`src/rtl/dla_reset_sequencer.sv`:
```
// Staged reset release sequencer: hold all stage resets, then release them one
// at a time, lowest stage first, with a software-triggered re-sequence path.
//
// Ports:
//   clk              - single clock, rising edge
//   i_async_resetn   - async-assert / sync-deassert active-low reset
//   i_sw_reset_req   - level request for a software reset sequence (RUN only)
//   o_sw_reset_ack   - one-cycle pulse when a software sequence completes
//   o_resetn         - per-stage active-low resets, thermometer from bit 0
//   o_all_released   - high when every o_resetn bit is high
module dla_reset_sequencer #(
  parameter int NUM_STAGES  = 3,
  parameter int HOLD_CYCLES = 16,
  parameter int STAGE_GAP   = 4
) (
  input  logic                  clk,
  input  logic                  i_async_resetn,
  input  logic                  i_sw_reset_req,
  output logic                  o_sw_reset_ack,
  output logic [NUM_STAGES-1:0] o_resetn,
  output logic                  o_all_released
);

  localparam int MAXC = (HOLD_CYCLES > STAGE_GAP) ? HOLD_CYCLES : STAGE_GAP;
  localparam int CW   = $clog2(MAXC + 1);
  localparam int IW   = (NUM_STAGES > 1) ? $clog2(NUM_STAGES) : 1;

  localparam logic [CW-1:0] HOLD_END = CW'(HOLD_CYCLES - 1);
  localparam logic [CW-1:0] GAP_END  = CW'(STAGE_GAP - 1);
  localparam logic [IW-1:0] LAST     = IW'(NUM_STAGES - 1);

  typedef enum logic [1:0] {
    HOLD    = 2'd0,
    RELEASE = 2'd1,
    RUN     = 2'd2
  } state_t;

  state_t          state, state_nx;
  logic [CW-1:0]   cnt, cnt_nx;
  logic [IW-1:0]   idx, idx_nx;
  logic            rel;
  logic            pend, pend_nx;
  logic [NUM_STAGES-1:0] rstn_nx;
  logic            all_nx;
  logic            ack_nx;

  // State, counter and registered outputs
  always_ff @(posedge clk or negedge i_async_resetn) begin
    if (!i_async_resetn) begin
      state          <= HOLD;
      cnt            <= '0;
      idx            <= '0;
      pend           <= 1'b0;
      o_resetn       <= '0;
      o_all_released <= 1'b0;
      o_sw_reset_ack <= 1'b0;
    end else begin
      state          <= state_nx;
      cnt            <= cnt_nx;
      idx            <= idx_nx;
      pend           <= pend_nx;
      o_resetn       <= rstn_nx;
      o_all_released <= all_nx;
      o_sw_reset_ack <= ack_nx;
    end
  end

  // Next-state: idx is the most recently released stage
  always_comb begin
    state_nx = state;
    cnt_nx   = cnt;
    idx_nx   = idx;
    rel      = 1'b0;
    unique case (state)
      HOLD: begin
        if (cnt == HOLD_END) begin
          cnt_nx   = '0;
          idx_nx   = '0;
          rel      = 1'b1;
          state_nx = (NUM_STAGES == 1) ? RUN : RELEASE;
        end else begin
          cnt_nx = cnt + 1'b1;
        end
      end
      RELEASE: begin
        if (cnt == GAP_END) begin
          cnt_nx = '0;
          idx_nx = idx + 1'b1;
          rel    = 1'b1;
          if (idx_nx == LAST) state_nx = RUN;
        end else begin
          cnt_nx = cnt + 1'b1;
        end
      end
      RUN: begin
        if (i_sw_reset_req) begin
          state_nx = HOLD;
          cnt_nx   = '0;
        end
      end
      default: begin
        state_nx = HOLD;
        cnt_nx   = '0;
        idx_nx   = '0;
      end
    endcase
  end

  // Output values loaded on the next edge
  always_comb begin
    rstn_nx = o_resetn;
    ack_nx  = 1'b0;
    pend_nx = pend;
    if (state == RUN && i_sw_reset_req) begin
      rstn_nx = '0;
      pend_nx = 1'b1;
    end else if (rel) begin
      for (int i = 0; i < NUM_STAGES; i++) begin
        if (IW'(i) == idx_nx) rstn_nx[i] = 1'b1;
      end
    end
    // Ack fires on the RUN entry edge only
    if (pend && state != RUN && state_nx == RUN) begin
      ack_nx  = 1'b1;
      pend_nx = 1'b0;
    end
    all_nx = &rstn_nx;
  end

endmodule

```
`config.mk`:
```
export PLATFORM = ihp-sg13g2
export DESIGN_NAME = dla_reset_sequencer
export DESIGN_NICKNAME = d
export VERILOG_FILES = /design/src/rtl/dla_reset_sequencer.sv
export SDC_FILE = /design/constraint.sdc
export NUM_CORES = 1
export LEC_CHECK = 0
export CORE_AREA = 20 20 83 86
export CTS_CLUSTER_SIZE = 6
export DETAILED_ROUTE_END_ITERATION = 10
export DIE_AREA = 0 0 103 106
export DONT_BUFFER_PORTS = 1
export MAX_ROUTING_LAYER = Metal4
export SETUP_SLACK_MARGIN = 0.02
export SYNTH_ARGS = -nofsm -noshare
export SYNTH_HDL_FRONTEND = slang
export SYNTH_SLANG_ARGS = --single-unit
```
`constraint.sdc`:
```
create_clock -name clk -period 2.28 [get_ports clk]
set_clock_uncertainty 0.05 [all_clocks]
set_input_delay 0 -clock clk [delete_from_list [all_inputs] [get_ports clk]]
set_output_delay 0 -clock clk [all_outputs]
set_load 0.01 [all_outputs]
```
; Word-level counts from Yosys, hierarchy flattened
; Cells that the tools add are included.
[word_totals]
register_bits = 15
out_inout_bits = 5
[classes]
n_addsub = 2
eq_ne = 10
mux = 23
reduce_logical = 7
[op_table]
columns = cell, n
row1 = $mux 5, 3
row2 = $pmux 5 s3, 1
row3 = $mux 2, 6
row4 = $pmux 2 s3, 2
row5 = $mux 1, 8
row6 = $eq 2x2->1 const B, 3
row7 = $mux 3, 2
row8 = $add 5x1->5 const B, 1
row9 = $eq 5x2->1 const B, 1
row10 = $eq 5x4->1 const B, 1
row11 = $logic_not 2->1, 2
row12 = $ne 2x2->1 const B, 2
row13 = $logic_and 1x1->1, 3
row14 = $reduce_and 3->1, 1
row15 = $add 2x1->2 const B, 1
row16 = $eq 1x2->1 const A, 1
row17 = $eq 2x1->1 const B, 1
row18 = $eq 2x2->1 const A, 1
row19 = $pmux 1 s2, 1
row20 = $reduce_bool 2->1, 1

; Logic depth before layout (Yosys ltp)
; Gate-level depths: netlist of run 1.
[depth]
depth_word = 8
ltp_mapped = 5
mapped_depth_nobuf = 4

; Worst setup path before layout of run 1
; Ideal clock, no wire load.
[synth_path]
path_kind = flip-flop to flip-flop
startpoint = reg cnt[0]
endpoint = reg o_all_released
setup_ps = 129
arrival_ps = 825
required_ps = 2101
slack_ps = 1276
path_stages_with_launch = 5
path_buffers = 0
synth_period_minus_slack_ps = 1004
path_cell_list = dfrbpq_1 nand3b_1 nor4_2 a221oi_1 nor3_2
[synth_via]
elab_chain_cells = 8
elab_cells_between_ends = 17
classes_between = 4 x eq/ne / 11 x mux / 2 x reduce/logical
[synth_rtl]
columns = item, line_no
row1 = from (decl), 39  ; logic [CW-1:0] cnt, cnt_nx;
row2 = from (signal assigned), 59  ; cnt <= cnt_nx;
row3 = $eq 5x2->1 / $eq 5x4->1 (equally long branches), "86, 76"
row4 = $mux 2 (on tied branches), "86, 76"
row5 = $pmux 2 s3, 74  ; unique case (state)
row6 = $eq 1x2->1 (tied with other cells), 119  ; if (IW'(i) == idx_nx) rstn_nx[i] = 1'b1;
row7 = $mux 1, 119
row8 = $mux 3 *, 117  ; end else if (rel) begin
row9 = $mux 3 *, 114  ; if (state == RUN && i_sw_reset_req) begin
row10 = $reduce_and 3->1 *, 127  ; all_nx = &rstn_nx;
row11 = net all_nx, 44  ; logic all_nx;
row12 = to (signal assigned), 63  ; o_all_released <= all_nx;
row13 = to (decl), 21  ; output logic o_all_released
; The timed path passes the listed nets; every way through them passes the cells marked *.
; A chain may end at the register's enable or synchronous reset.

; Worst setup path in the final report of run 1
; Ends and elaborated chain as after synthesis.

==> results.json, run 1 <==
{
  "internal-power_mw": 0.5588,
  "syn_avg_cell_area_um2": 17.70,
  "end_kind": "flip-flop",
  "pwr-share-comb": 0.176,
  "reg2reg_depth": 4,
  "taps": 0,
  "synth_flop_cell": "dfrbpq_1",
  "rrSetupSlack_ns": 1.09,
  "worst_ep_required_time_ns": 2.27,
  "ant_nets": 0,
  "synth_fp_nets": 76,
  "layout-drive-gt1-share": 0.1084,
  "fmax_mhz": 840.7,
  "final_area_um2": 1388,
  "fanout_violations": 0,
  "wl_metal2_mm": 1.002,
  "finalCritPeriodShare": 0.5217,
  "drt_first_pass_iters": 4,
  "wl_metal3_um": 759,
  "via_per_inst": 6.386,
  "htreeDepth": 2,
  "outcome": "finished, final reports clean",
  "cts_setup_buffers": 0,
  "io-pin-count": 8,
  "ys_seq_elements": 15,
  "cts_sinks": 15,
  "power_switching_mw": 0.1815,
  "wl_per_cell_um": 21.60,
  "numCtsBuffers": 5,
  "maxCapViolations": 0,
  "grt_pass1_wl_mm": 2.959,
  "crit_type": "flip-flop to flip-flop",
  "port_buffers": 0,
  "clk_pin_slew_ns": 0.04,
  "slew_headroom": 0.8938,
  "root_buffer": "buf_2",
  "setup_tns_ns": 0,
  "grt_max_degree": 16,
  "overflow": 0,
  "start_util": 0.3423,
  "yosys_warnings": 1,
  "power_leakage_nw": 153.8,
  "dpl_cell_area_um2": 1290,
  "min_from": "i_sw_reset_req",
  "netlist_area_um2": 1292,
  "core_um2": 3774,
  "worst_pin_slew_ns": 0.2664,
  "hpwl_mm": 1.389,
  "hold_path_depth": 2,
  "netlist-cell-type-count": 24,
  "hold_class": "input port to flip-flop",
  "antenna_cells": 0,
  "clockBufferDepth": 2,
  "drtIter0Drc": 25,
  "die_w_um": 103,
  "vdd_drop_max_mv": 2.357,
  "rsz0062_at_grt": "false",
  "layout_min_cycle_time_ns": 1.190,
  "r2r-start": "cnt[0]",
  "hold_viol_final": 0,
  "p_seq_frac": 0.694,
  "power.total_mw": 0.7404,
  "drc": 0,
  "antenna_found_initial": 0,
  "slew_viol_final": 0,
  "core.rowCount": 16,
  "clock_latency_ns": 0.17,
  "swShare": 0.2451,
  "die_y_um": 106,
  "nNetsFinal": 87,
  "setup_viol": 0,
  "cp_data_arrival_time_ns": 1.18,
  "power_density_nw_per_um2": 533.4,
  "place.gp.congestion": 0.5532,
  "areaGrowthSynthToFinish_pct": 7.444,
  "track_usage": 0.03614,
  "timing.rr.end": "o_all_released",
  "drt-total-wl_mm": 1.793,
  "fillers": 244,
  "cp-startpoint": "cnt[0]",
  "crit_fanout": 6,
  "vias": 530,
  "die-area_um2": 10920,
  "worstHoldEndpoint": "state[1]",
  "cts_tree": "built",
  "p_clk_frac": 0.130,
  "start_kind": "flip-flop",
  "ys_seq_area_frac": 0.5688,
  "syn_inst": 73,
  "metal4WireLength_um": 31,
  "first_global_vias": 517
}
==> critical path, cell delays in order (launching register included) <==
cell and delay (ns):
dfrbpq_1 0.23, nand3b_1 0.21, nor4_2 0.26, a221oi_1 0.20, nor3_2 0.11
==> power groups by stage <==
stage,combinational (mW),clock (mW),sequential [mW]
after floorplan,0.105,0,0.504
after global placement,0.120,0,0.520
after detailed placement,0.124,0,0.521
after CTS,0.130,0.0983,0.516
after global routing,0.149,0.105,0.523
final,0.130,0.0962,0.514
==> through the flow <==
step | hold WS, ns | std cells | utilization | setup slack [ns]
after floorplan | 0.02491 | 73 | - | 1.276
after detailed placement | 0.04101 | 73 | 0.3418 | 1.085
after CTS | 0.007211 | 81 | 0.3639 | 1.077
after global placement | 0.03081 | 73 | 0.3418 | 1.153
final | 0.009380 | 83 | 0.3678 | 1.090
after global routing | 0.02100 | 83 | 0.3678 | 0.9617
==> cells in the final DEF, fill, tap and decap left out <==
master / count
or2_1: 1
or3_2: 1
nor3_1: 3
nand3b_1: 1
a221oi_1: 2
nand2b_1: 3
nor3_2: 1
a21o_1: 2
buf_2: 5
nand2_1: 2
buf_1: 3
nor2_1: 5
or3_1: 1
dfrbpq_1: 15
dlygate4sd3_1: 2
and3_1: 1
and2_1: 2
nor2b_1: 3
or2_2: 1
a22oi_1: 1
nand3_1: 3
nor4_2: 1
inv_1: 8
xnor2_1: 2
o21ai_1: 8
a21oi_1: 6
==> worst max-delay path by stage <==
stage,to,slack (ns),cells past startpoint
2_1_floorplan,o_all_released,1.28,4
3_3_place_gp,o_all_released,1.15,4
3_5_place_dp,o_all_released,1.09,4
4_1_cts,o_all_released,1.08,4
5_1_grt,o_resetn[0],0.96,4
6_report,o_all_released,1.09,4
==> kinds of logic after synthesis <==
family          synth area share
buf+inv                  0.03652
xor+xnor                 0.02247
compound gates            0.1489
flops                     0.5688
simple gates              0.2233
==> registers in the layout (all words and copies together), names as in the netlist <==
name / flops
idx: 2
state: 2
o_sw_reset_ack: 1
o_all_released: 1
o_resetn: 3
cnt: 5
pend: 1
==> metal layers <==
layer	global-route usage	part of all wire	vias up
Metal1	-	-	287
Metal2	0.06805	0.56	239
Metal3	0.03917	0.42	4
Metal4	0	0.017	0
Metal5	-	0	-
==> timing repair <==
action,4_1_cts,5_1_grt
hold buffers,2,0
endpoints found under the hold margin,18,0
resized for setup,0,0
==> synthesized netlist by cell type, types with 2 or more instances <==
library cell  instances  area [um2]
dfrbpq_1             15       734.8
o21ai_1               8       72.58
inv_1                 7       38.10
a21oi_1               6       54.43
nor2_1                5       36.29
nand2b_1              3       27.22
nand3_1               3       27.22
nor2b_1               3       27.22
nor3_1                3       27.22
a21o_1                2       25.40
a221oi_1              2       29.03
and2_1                2       18.14
nand2_1               2       14.52
xnor2_1               2       29.03
==> layout make-up <==
type	count	area [um2]	share of cell area
timing repair buffer	5	54.43	0.03922
sequential	15	734.8	0.5294
clock inverter	1	5.443	0.003922
clock buffer	5	45.36	0.03268
multi-input combinational	50	509.8	0.3673
inverter	7	38.10	0.02745
Note: power is estimated with default switching activity, not from simulation.
==> inputs of run 2 (changes only) <==
--- a/config.mk
+++ b/config.mk
@@ -5,6 +5,7 @@
 export SDC_FILE = /design/constraint.sdc
 export NUM_CORES = 1
 export LEC_CHECK = 0
+export ABC_AREA = 1
 export CORE_AREA = 20 20 83 86
 export CTS_CLUSTER_SIZE = 6
 export DETAILED_ROUTE_END_ITERATION = 10
==> constraint.sdc (replaced) <==
create_clock -name clk -period 1.25 [get_ports clk]
set_clock_uncertainty 0.05 [all_clocks]
set_input_delay 0 -clock clk [delete_from_list [all_inputs] [get_ports clk]]
set_output_delay 0 -clock clk [all_outputs]
set_load 0.01 [all_outputs]
==> run 2 against run 1 <==
Synthesized cell count up 14%. Core utilization grew 1.5 points. Register-to-register slack got worse by 0.97 ns. Global-route usage rose by 0.32 points. First-iteration DRC count decreased by 40%. Wire length rose by 10%. Critical endpoint unchanged. Largest power group unchanged.
==> results.json, run 2 <==
{
  "grt_pass1_wl_mm": 3.139,
  "hold_viol_final": 0,
  "track_usage": 0.03939,
  "cts_sinks": 15,
  "ys_seq_area_frac": 0.5602,
  "drt_first_pass_iters": 2,
  "layout_min_cycle_time_ns": 1.134,
  "end_kind": "flip-flop",
  "core_um2": 3774,
  "cp_data_arrival_time_ns": 1.14,
  "synthTopCellsByCount": "dfrbpq_1 (15), inv_1 (15), nor2_1 (9)",
  "fanout_violations": 0,
  "hpwl_mm": 1.501,
  "nNetsFinal": 100,
  "metal2_usage": 0.07172,
  "grt_use_metal3": 0.04444,
  "power.total_mw": 1.481,
  "finalCritPeriodShare": 0.9076,
  "setup_tns_ns": 0,
  "areaGrowthSynthToFinish_pct": 10.10,
  "largest_register_ffs": 5,
  "slew_viol_final": 0,
  "first_global_vias": 548,
  "crit_slowest_cell": "dfrbpq_1",
  "drtIter0Drc": 15,
  "clock_latency_ns": 0.18,
  "grt_max_degree": 16,
  "grt_busiest_layer": "Metal2",
  "maxCapViolations": 0,
  "clockBufferDepth": 2,
  "die-area_um2": 10920,
  "start_kind": "flip-flop",
  "setup_viol": 0,
  "power_density_nw_per_um2": 1026,
  "synth_fp_nets": 86,
  "final_cell_mix": "inv_1 (16), dfrbpq_1 (15), nor2_1 (8), nand2_1 (8), a21oi_1 (8)",
  "vdd_drop_max_mv": 11.31,
  "cp_cell_sequence": "inv_1 > nor2_1 > nand4_1 > buf_2 > a21oi_2 > nand2_2 > a21oi_2",
  "worst_ep_required_time_ns": 1.26,
  "largestRegisters": "cnt (5), o_resetn (3)",
  "layout_commonest_cell": "inv_1",
  "core.rowCount": 16,
  "drc": 0,
  "fin_util": 0.3827,
  "slew_headroom": 0.9099,
  "yosysTopAreaCell": "dfrbpq_1",
  "synth_flop_cell": "dfrbpq_1",
  "antenna_found_initial": 0,
  "syn_avg_cell_area_um2": 15.80,
  "ys_seq_elements": 15,
  "hold_class": "flip-flop to flip-flop",
  "die_w_um": 103,
  "port_buffers": 0,
  "cp_common_cell": "a21oi_2",
  "root_buffer": "buf_2",
  "htreeDepth": 2,
  "cts_tree": "built",
  "overflow": 0,
  "crit_fanout": 6,
  "synth_top_area_frac": 0.5602,
  "cp_num_buf_inv": 2,
  "power_leakage_nw": 152.5,
  "ant_nets": 0,
  "die_y_um": 106,
  "clk_pin_slew_ns": 0.05,
  "syn_inst": 83,
  "antenna_cells": 0,
  "numCtsBuffers": 5,
  "layout-drive-gt1-share": 0.2188,
  "cpPeakStageDelay_ns": 0.25,
  "fmax_mhz": 881.5,
  "final_area_um2": 1444,
  "start_util": 0.3476,
  "netlist_area_um2": 1312,
  "netlist-cell-type-count": 18,
  "place.gp.congestion": 0.6090,
  "critical-path-top-delay-family": "simple AND/OR/NAND/NOR gates",
  "worst_pin_slew_ns": 0.2260,
  "dpl_cell_area_um2": 1319,
  "vias": 566,
  "rsz0062_at_grt": "false",
  "netlist_top_cells_area": "dfrbpq_1 (56%), inv_1 (6.2%), a21oi_1 (5.5%)",
  "crit_type": "flip-flop to flip-flop",
  "taps": 0,
  "outcome": "finished, final reports clean",
  "top_register": "cnt",
  "globalRoutemetal4Util": 0,
  "wl_per_cell_um": 20.60,
  "via_per_inst": 5.896,
  "io-pin-count": 8,
  "drt-total-wl_mm": 1.978,
  "yosys_warnings": 1
}
## run 2: cell types whose count changed after synthesis, moves of 2 or more
cell	delta
a21o_1	-2
a21oi_1	+2
a21oi_2	+3
a221oi_1	-2
inv_1	+8
nand2_1	+6
nand2_2	+6
nand4_1	+2
nor2_1	+4
nor2_2	+2
nor2b_1	-2
o21ai_1	-5
## run 2: path summary, 6_finish.rpt
kind | from | to | slack (ns) | cells past startpoint
setup reg to reg | state[0] | o_all_released | 0.12 | 7
max in group asynchronous | i_async_resetn | cnt[0] | 0.62 | 2
hold reg to reg | pend | o_sw_reset_ack | 0.24 | 2
setup / recovery | state[0] | o_all_released | 0.12 | 7
min in group asynchronous | i_async_resetn | o_resetn[2] | 0.47 | 2
hold / removal | pend | o_sw_reset_ack | 0.24 | 2
## run 2: logic make-up after synthesis
| family | share of synthesized area |
|---|---|
| AOI/OAI and AO/OA | 0.1093 |
| xor gates and xnor gates | 0.01107 |
| buffers and inverters | 0.06777 |
| DFF | 0.5602 |
| and+or+nand+nor | 0.2517 |
## run 2: final cells by class
| type | count | area, um2 |
|---|---|---|
| Clock buffer | 5 | 45.36 |
| Clock inverter | 1 | 5.443 |
| Fill cell | 238 | 2330 |
| Inverter | 16 | 88.91 |
| Multi-Input combinational cell | 52 | 491.7 |
| Sequential cell | 15 | 734.8 |
| Timing Repair Buffer | 7 | 78.02 |
## run 2: metrics by stage
stage	cells	hold slack [ns]	worst slack [ns]
after floorplan	83	0.04701	0.2631
after global placement	84	0.05270	0.1422
after detailed placement	84	0.05415	0.1054
after CTS	92	0.2406	0.08929
after global routing	96	0.2466	0.03669
final	96	0.2424	0.1156
## run 2: what timing repair did
item	in CTS	in global routing
hold buffers	2	0
endpoints found under the setup margin	0	3
hold endpoints to repair	21	0
gates resized for setup	0	1
setup buffers	0	2
## run 2: worst register-to-register path: cells and delay by family, from the launching register on
family	cells	stage delay (ns)
AOI/OAI and AO/OA	2	0.14
and+or+nand+nor	3	0.38
DFF	1	0.25
buffers and inverters	2	0.18
## run 2: power by group
group          total (mW)  switching (mW)  internal (mW)
combinational       0.317           0.183          0.134
sequential          0.983           0.106          0.877
clock               0.182           0.101         0.0812
## run 2: per-layer routing
metal | wire length, um | up-vias | part of all wire
Metal5 | 0 | - | 0
Metal4 | 16 | 0 | 0.0081
Metal3 | 841 | 6 | 0.43
Metal2 | 1120 | 260 | 0.57
Metal1 | - | 300 | -
==> inputs of run 3 (changes only) <==
--- a/config.mk
+++ b/config.mk
@@ -7,11 +7,12 @@
 export LEC_CHECK = 0
 export ABC_AREA = 1
 export CORE_AREA = 20 20 83 86
-export CTS_CLUSTER_SIZE = 6
+export CTS_CLUSTER_SIZE = 5
 export DETAILED_ROUTE_END_ITERATION = 10
 export DIE_AREA = 0 0 103 106
 export DONT_BUFFER_PORTS = 1
 export MAX_ROUTING_LAYER = Metal4
+export RECOVER_POWER = 100
 export SETUP_SLACK_MARGIN = 0.02
 export SYNTH_ARGS = -nofsm -noshare
 export SYNTH_HDL_FRONTEND = slang
==> run 3 against run 2 <==
Sequential power about the same. Final area fell by 0.13%. Maximum frequency decreased by 0.32%. Critical path type unchanged. Largest power group unchanged. Setup slack got worse by 0.0036 ns. Non-clock buffer count did not move. Combinational power hardly changed. Global-route usage unchanged. Critical path depth unchanged. Wire length is 0.56% lower. Via count is 2.1% lower.
==> results.json, run 3 (synthesis results as in run 2) <==
{
  "stdcell_count": 96,
  "layout-drive-gt1-share": 0.2083,
  "ant_nets": 0,
  "cp_data_arrival_time_ns": 1.15,
  "cp_num_buf_inv": 2,
  "crit_type": "flip-flop to flip-flop",
  "fin_util": 0.3822,
  "die-area_um2": 10920,
  "crit_slowest_cell": "dfrbpq_1",
  "track_usage": 0.03939,
  "numCtsBuffers": 5,
  "nNetsFinal": 100,
  "start_util": 0.3476,
  "root_buffer": "buf_2",
  "overflow": 0,
  "wl_metal3_um": 836,
  "taps": 0,
  "core_um2": 3774,
  "drtIter0Drc": 17,
  "worstHoldEndpoint": "o_sw_reset_ack",
  "slew_viol_final": 0,
  "finalCritPeriodShare": 0.9105,
  "port_buffers": 0,
  "largest_register_ffs": 5,
  "first_global_vias": 548,
  "rsz0062_at_grt": "false",
  "cp_common_cell": "a21oi_2",
  "hold_class": "flip-flop to flip-flop",
  "start_kind": "flip-flop",
  "timing.rr.end": "o_all_released",
  "hold_path_depth": 2,
  "setup_viol": 0,
  "vias": 554,
  "drc": 0,
  "grt_pass1_wl_mm": 3.139,
  "hpwl_mm": 1.501,
  "crit_fanout": 6,
  "dpl_cell_area_um2": 1319,
  "critical-path-top-delay-family": "simple AND/OR/NAND/NOR gates",
  "antenna_cells": 0,
  "clockBufferDepth": 2,
  "io-pin-count": 8,
  "clk_pin_slew_ns": 0.05,
  "slew_headroom": 0.9103,
  "end_kind": "flip-flop",
  "fanout_violations": 0,
  "worst_pin_slew_ns": 0.2250,
  "cts_sinks": 15,
  "fmax_mhz": 878.7,
  "maxCapViolations": 0,
  "via_per_inst": 5.771,
  "wl_metal2_mm": 1.100,
  "power.total_mw": 1.479,
  "die_w_um": 103,
  "antenna_found_initial": 0,
  "place.gp.congestion": 0.6090,
  "clock_latency_ns": 0.18,
  "hold_viol_final": 0,
  "drt-total-wl_mm": 1.967,
  "htreeDepth": 2,
  "power_leakage_nw": 152.5,
  "layout_commonest_cell": "inv_1",
  "wl_per_cell_um": 20.49,
  "layout_min_cycle_time_ns": 1.138,
  "dp_cells": 84,
  "core.rowCount": 16,
  "min_from": "pend",
  "largestRegisters": "cnt (5), o_resetn (3)",
  "final_cell_mix": "inv_1 (16), dfrbpq_1 (15), nor2_1 (8), nand2_1 (8), a21oi_1 (8)",
  "worst_ep_required_time_ns": 1.26,
  "die_y_um": 106,
  "cts_tree": "built",
  "final_area_um2": 1442,
  "reg2reg_depth": 7,
  "cpPeakStageDelay_ns": 0.25,
  "grt_max_degree": 16,
  "rrSetupSlack_ns": 0.11,
  "drt_first_pass_iters": 4,
  "areaGrowthSynthToFinish_pct": 9.959,
  "hold_ws_ns": 0.2425,
  "power_density_nw_per_um2": 1025,
  "setup_tns_ns": 0,
  "vdd_drop_max_mv": 11.33,
  "top_register": "cnt",
  "r2r-start": "state[0]",
  "outcome": "finished, final reports clean",
  "cp_cell_sequence": "inv_1 > nor2_1 > nand4_1 > buf_1 > a21oi_2 > nand2_2 > a21oi_2",
  "fin_ws_ns": 0.1119,
  "metal4WireLength_um": 30,
  "place_ws_ns": 0.1054
}
## run 3: cell types whose count changed in the layout (fill, tap and decap cells not counted)
cell,delta
buf_1,+1
buf_2,-1
## run 3: worst min-delay path, cell delays in order (launching register included)
cell and delay (ns):
dfrbpq_1 0.19, nand2_2 0.04, nor2_2 0.03
## run 3: area by class of cell
cell class              count  area (um2)
clock buffers               5       45.36
clock inverters             1       5.443
fillers                   239        2332
inverters                  16       88.91
multi-input cells          52       491.7
flip-flops and latches     15       734.8
repair buffers              7       76.20
## run 3: how the worst max path moves through the flow
stage / from / end / slack (ns) / depth (start not counted)
detailed placement: state[0] / o_all_released / 0.11 / 6
global placement: state[0] / o_all_released / 0.14 / 6
global route: state[0] / o_all_released / 0.02 / 7
CTS: state[0] / o_all_released / 0.09 / 6
floorplan: state[0] / o_resetn[0] / 0.26 / 7
finish: state[0] / o_all_released / 0.11 / 7
## run 3: routing by layer
metal / up-vias / global-route usage / part of all wire
Metal2: 246 / 0.07172 / 0.56
Metal3: 8 / 0.04444 / 0.43
Metal1: 300 / - / -
Metal5: - / - / 0
Metal4: 0 / 0 / 0.015
## run 3: repair_timing
action | CTS | global route
resized for setup | 0 | 1
hold buffers | 2 | 0
hold endpoints to repair | 21 | 0
setup buffers | 0 | 2
setup endpoints to repair | 0 | 3
## run 3: report_power, final
group	switching (mW)	internal, mW
Sequential	0.105	0.877
Clock	0.101	0.0812
Combinational	0.181	0.134
Total	0.387	1.09
